## src/rtl/chip8_draw_ctrl.sv

```systemverilog
`timescale 1ns/1ps
// CHIP-8 DXYN / 00E0 sequencer: latches the command operands, fetches sprite rows over a
// req/ack memory port, strobes the framebuffer row by row and reports the collision flag into VF.
module chip8_draw_ctrl #(
  parameter int ADDR_W = 12
) (
  input  logic              i_clk,
  input  logic              i_rst_n,
  input  logic              i_start,
  input  logic              i_cmd_clear,
  input  logic [7:0]        i_vx,
  input  logic [7:0]        i_vy,
  input  logic [3:0]        i_n,
  input  logic [ADDR_W-1:0] i_addr,
  output logic              o_busy,
  output logic              o_done,
  output logic              o_vf_we,
  output logic [7:0]        o_vf_out,
  output logic              o_mem_req,
  output logic [ADDR_W-1:0] o_mem_addr,
  input  logic              i_mem_ack,
  input  logic [7:0]        i_mem_rdata,
  output logic              o_disp_draw,
  output logic [5:0]        o_disp_x,
  output logic [4:0]        o_disp_y,
  output logic [3:0]        o_disp_row,
  output logic [7:0]        o_disp_sprite,
  input  logic              i_disp_collision,
  output logic              o_disp_clear
);

  typedef enum logic [2:0] {
    S_IDLE,
    S_CLEAR,
    S_FETCH,
    S_DRAW,
    S_SAMPLE,
    S_DONE
  } state_t;

  state_t            r_state;
  state_t            w_state_next;
  logic [5:0]        r_x;
  logic [4:0]        r_y;
  logic [3:0]        r_n;
  logic [3:0]        r_k;
  logic [ADDR_W-1:0] r_addr;
  logic [7:0]        r_sprite;
  logic              r_acc;
  logic              r_is_clear;
  logic [3:0]        w_k_inc;
  logic              w_unused;

  // Screen coordinates wrap, so only the low bits of VX/VY are ever kept.
  assign w_unused = ^{i_vx[7:6], i_vy[7:5]};
  assign w_k_inc  = r_k + 4'd1;

  always_ff @(posedge i_clk or negedge i_rst_n) begin
    if (!i_rst_n) begin
      r_state <= S_IDLE;
    end else begin
      r_state <= w_state_next;
    end
  end

  always_comb begin
    w_state_next = r_state;
    o_busy       = 1'b1;
    o_done       = 1'b0;
    o_vf_we      = 1'b0;
    o_mem_req    = 1'b0;
    o_disp_draw  = 1'b0;
    o_disp_clear = 1'b0;
    case (r_state)
      S_IDLE: begin
        o_busy = 1'b0;
        if (i_cmd_clear) begin
          w_state_next = S_CLEAR;
        end else if (i_start) begin
          w_state_next = (i_n == 4'd0) ? S_DONE : S_FETCH;
        end
      end
      S_CLEAR: begin
        o_disp_clear = 1'b1;
        w_state_next = S_DONE;
      end
      S_FETCH: begin
        o_mem_req = 1'b1;
        if (i_mem_ack) begin
          w_state_next = S_DRAW;
        end
      end
      S_DRAW: begin
        o_disp_draw  = 1'b1;
        w_state_next = S_SAMPLE;
      end
      S_SAMPLE: begin
        w_state_next = (w_k_inc == r_n) ? S_DONE : S_FETCH;
      end
      S_DONE: begin
        o_done       = 1'b1;
        o_vf_we      = ~r_is_clear;
        w_state_next = S_IDLE;
      end
      default: begin
        w_state_next = S_IDLE;
      end
    endcase
  end

  always_ff @(posedge i_clk or negedge i_rst_n) begin
    if (!i_rst_n) begin
      r_x        <= '0;
      r_y        <= '0;
      r_n        <= '0;
      r_k        <= '0;
      r_addr     <= '0;
      r_sprite   <= '0;
      r_acc      <= 1'b0;
      r_is_clear <= 1'b0;
    end else begin
      case (r_state)
        S_IDLE: begin
          if (i_cmd_clear) begin
            r_is_clear <= 1'b1;
            r_acc      <= 1'b0;
          end else if (i_start) begin
            r_is_clear <= 1'b0;
            r_x        <= i_vx[5:0];
            r_y        <= i_vy[4:0];
            r_n        <= i_n;
            r_addr     <= i_addr;
            r_k        <= 4'd0;
            r_acc      <= 1'b0;
          end
        end
        S_FETCH: begin
          if (i_mem_ack) begin
            r_sprite <= i_mem_rdata;
          end
        end
        // The framebuffer registers its flag on the draw edge, so it is valid here.
        S_SAMPLE: begin
          r_acc <= r_acc | i_disp_collision;
          r_k   <= w_k_inc;
        end
        default: begin
        end
      endcase
    end
  end

  assign o_mem_addr    = r_addr + ADDR_W'(r_k);
  assign o_vf_out      = {7'b0, r_acc};
  assign o_disp_x      = r_x;
  assign o_disp_y      = r_y;
  assign o_disp_row    = r_k;
  assign o_disp_sprite = r_sprite;

endmodule

```

## config.mk

```make
export PLATFORM = ihp-sg13g2
export DESIGN_NAME = chip8_draw_ctrl
export DESIGN_NICKNAME = d
export VERILOG_FILES = /design/src/rtl/chip8_draw_ctrl.sv
export SDC_FILE = /design/constraint.sdc
export NUM_CORES = 1
export LEC_CHECK = 0
export BUFFER_PORTS_ARGS = -buffer_cell sg13g2_buf_2
export CAP_MARGIN = 0
export CORE_MARGIN = 30
export CORE_UTILIZATION = 30
export DETAILED_ROUTE_END_ITERATION = 10
export SLEW_MARGIN = 20
export SYNTH_ARGS = -nofsm -noshare
export SYNTH_HDL_FRONTEND = slang
export SYNTH_SLANG_ARGS = --single-unit
```

## constraint.sdc

```tcl
create_clock -name i_clk -period 1.35 [get_ports i_clk]
set_input_delay 0.2025 -clock i_clk [delete_from_list [all_inputs] [get_ports i_clk]]
set_output_delay 0.2025 -clock i_clk [all_outputs]
set_load 0.01 [all_outputs]
```

==> summary.txt <==
Floorplan
  – Row count: 31
  – DIE WIDTH: about 180 um
  – Die Span Y: 178 um
  – Initial Util: around 30%
  – Tap Count: 0
  – Num ports: 95
  – Core area: approximately 14000 um^2
  – Die Area: 31600 um^2

Timing
  – RSZ-0062 raised after global routing: yes
  – Worst hold slack: around 160 ps
  – Slew @ Worst Pin: 338 ps
  – Count of pins over their slew limit: 0
  – Min Tclk post-route: approximately 1400 ps
  – # setup viols final: 3
  – Slew margin rel.: between 80% and 90%
  – Max Clock Skew: about 2.7 ps
  – Final period utilization: 101%
  – Hold Vio Cnt, Final: 0
  – F_max: between 700 and 800 MHz
  – Worst Slack Setup Final: -19.9 ps
  – Pins over their fanout limit: 0

Place
  – DP HPWL: between 7 and 8 mm
  – # port buffers: 82
  – Placer Congestion: 0.536
  – Worst slack at placement: approximately 130 ps
  – Placed cells: 296

Critical path
  – Max incr delay on CP: around 260 ps
  – Required time worst endpoint: approximately 1200 ps
  – Worst Path Max Fanout: 5
  – Kind of critical path: flip-flop to output pin
  – Critical path startpoint category: flip-flop
  – Crit. End Element: output pin
  – R2R Setup Slk: 120 ps
  – Worst EP arrival: ~1200 ps
  – Worst path cell trace: nor2_2, or4_1, a21oi_2, nand3_1, xnor2_1, buf_2
  – FF-to-FF End: r_state[1]$_DFFE_PN0P_
  – Worst reg2reg startpoint: o_disp_row[0]$_DFFE_PN0P_
  – Worst-case reg-to-reg path depth: 8
  – Slowest CP cell: or4_1

Cells and area
  – Sequential cell area: ~2200 um^2
  – Share of cells above drive strength 1: a little over a third
  – Commonest non-fill, non-tap cells in the layout: buf_2 (89), dfrbpq_1 (36), mux2_1 (35)
  – Multi-input gate area: approximately 1700 um^2
  – Antenna cells: 0
  – # nets final: about 370
  – Final cell count without fillers: 323
  – Synth-to-layout area growth: 24.3%
  – Fillcell total: between 800 and 900
  – Most common cell after layout, fill and taps aside: buf_2

Global routing
  – Initial antenna violation count: 0
  – Vias in the first global route: between 1500 and 2000
  – First-pass GRT wire length: about 13 mm
  – Overflow after GRT: 0
  – Gr usage total: 3.96%
  – Pin count of the biggest net entering global routing: 9

Yosys
  – Top cells by area, synth: dfrbpq_1 (52%), mux2_1 (15%), xnor2_1 (4.2%), o21ai_1 (2.4%), buf_8 (2.3%)
  – Synth cell types: 33
  – Post-synth top area share: 51.9%
  – #FFs+latches synth: 44
  – Synthesized instance count: between 200 and 250
  – Post-Syn Area: between 4000 and 5000 um^2
  – Post-synth top area cell: dfrbpq_1
  – Synth Area per Inst: roughly 20 um^2
  – Synth Warn #: 1
  – Register area share after synthesis: between 50% and 60%

Worst hold path
  – Hold path start: i_mem_rdata[0]
  – Hold Path Cell Cnt: 2
  – Hold Path End: o_disp_sprite[0]$_DFFE_PN0P_
  – Min-Delay Path Class: primary input to flip-flop

Clock network
  – H-tree Lvls: 3
  – Skew-Pair Late Insertion Delay: around 230 ps
  – Clk pin slew, worst setup/hold paths: around 50 ps
  – CTS tree: done
  – Root buffer cell: buf_4
  – Clk buf depth: 2
  – Cts bufs inserted: 9
  – Num Clock Sinks: 44

Detailed routing
  – Drt drc: 0
  – Final ANT Viol Nets: 0
  – Vias per std cell: 5.38
  – DR vias: between 1500 and 2000
  – Initial DRC count: 55
  – Final WL: ~9.4 mm
  – WL/cell: 29.1 um
  – DRT Pass-1 Iters: 4

Flow run
  – Max Cap Viol: 0

Status
  – Failing checks: negative setup slack
  – Status: finished, violations left

Power
  – Worst IR drop on VDD: ~11 mV
  – Cell area power density: around 1100 nW/um^2
  – Leakage power: between 500 and 600 nW
stage by stage:
stage | cell area [um^2] | TNS, ps | power, mW | util [%]
global placement | 4840 | 0 | 4.75 | 35.2
finish | 5160 | -50.6 | 5.42 | 37.6
detailed placement | 4840 | 0 | 4.79 | 35.2
CTS | 5050 | -429 | 5.42 | 36.8
global route | 5160 | -901 | 5.75 | 37.6
floorplan | 4190 | 0 | 4.08 | -
state kept, by name (all words and copies together), names as in the netlist:
name	count
r_state	3
o_disp_y	5
r_n	4
r_acc	1
o_disp_row	4
o_disp_x	6
r_is_clear	1
r_addr	12
o_disp_sprite	8
final cells by class:
cell class              count  share of cell area (%)
clock buffers               9                    2.53
inverters                   7                   0.774
tie cells                   7                   0.985
repair buffers            116                    20.1
multi-input cells         136                    33.1
flip-flops and latches     44                    42.1
clock inverters             4                   0.422
kinds of logic (layout without fill, tap and decap cells):
group                  count (synthesis)  in the layout  synth area share, %
multiplexers                          35             35                 15.3
XOR/XNOR                              17             17                 5.94
AO/OA/AOI/OAI                         29             29                 7.25
AND/OR/NAND/NOR                       55             55                 12.4
other                                  1              7                0.175
buffers and inverters                 25            136                 7.04
flip-flops                            44             44                 51.9
worst max-delay path by stage:
stage                     cells after the start        endpoint                 startpoint
after CTS                                     6  o_mem_addr[11]      r_addr[1]$_DFFE_PN0P_
after global placement                        6   o_mem_addr[7]      r_addr[2]$_DFFE_PN0P_
after detailed placement                      6   o_mem_addr[7]      r_addr[1]$_DFFE_PN0P_
after floorplan                               6   o_mem_addr[7]  o_disp_row[2]$_DFFE_PN0P_
final                                         6   o_mem_addr[7]      r_addr[3]$_DFFE_PN0P_
after global routing                          6   o_mem_addr[7]      r_addr[1]$_DFFE_PN0P_
per-layer routing:
layer,GRT usage [%],up-vias,wire [um],share of wire [%]
Metal5,0,-,0,0
Metal4,0,0,106,1.1
Metal3,6.60,11,4290,46
Metal2,9.56,765,5000,53
Metal1,-,962,-,-
repair_timing:
| item | 4_1_cts | 5_1_grt |
|---|---|---|
| setup buffers | 7 | 7 |
| hold buffers | 0 | 0 |
| resized for setup | 6 | 10 |
| setup endpoints to repair | 8 | 11 |
| pin swaps | 4 | 8 |
worst max-delay path: cells and delay by family (launching register included):
family | cells | cell delay, ps
flops | 1 | 210
compound gates | 1 | 120
xor+xnor | 1 | 110
buf+inv | 1 | 90
simple gates | 3 | 400
cells in the mapped netlist, drive strengths merged:
master,n
dfrbpq,44
mux2,35
buf,18
xnor2,12
nor2,11
o21ai,11
a21oi,10
inv,7
nand2,6
nand3,6
nor2b,6
a21o,5
and2,5
nand2b,5
nor3,5
xor2,5
nor4,3
a22oi,2
and3,2
nand4,2
a221oi,1
and4,1
nand3b,1
or3,1
or4,1
tielo,1
power by group:
group	internal, mW	switching [mW]
Sequential	2.62	0.269
Clock	0.254	0.293
Combinational	1.07	0.909
Total	3.95	1.47
Note: power is estimated with default switching activity, not from simulation.
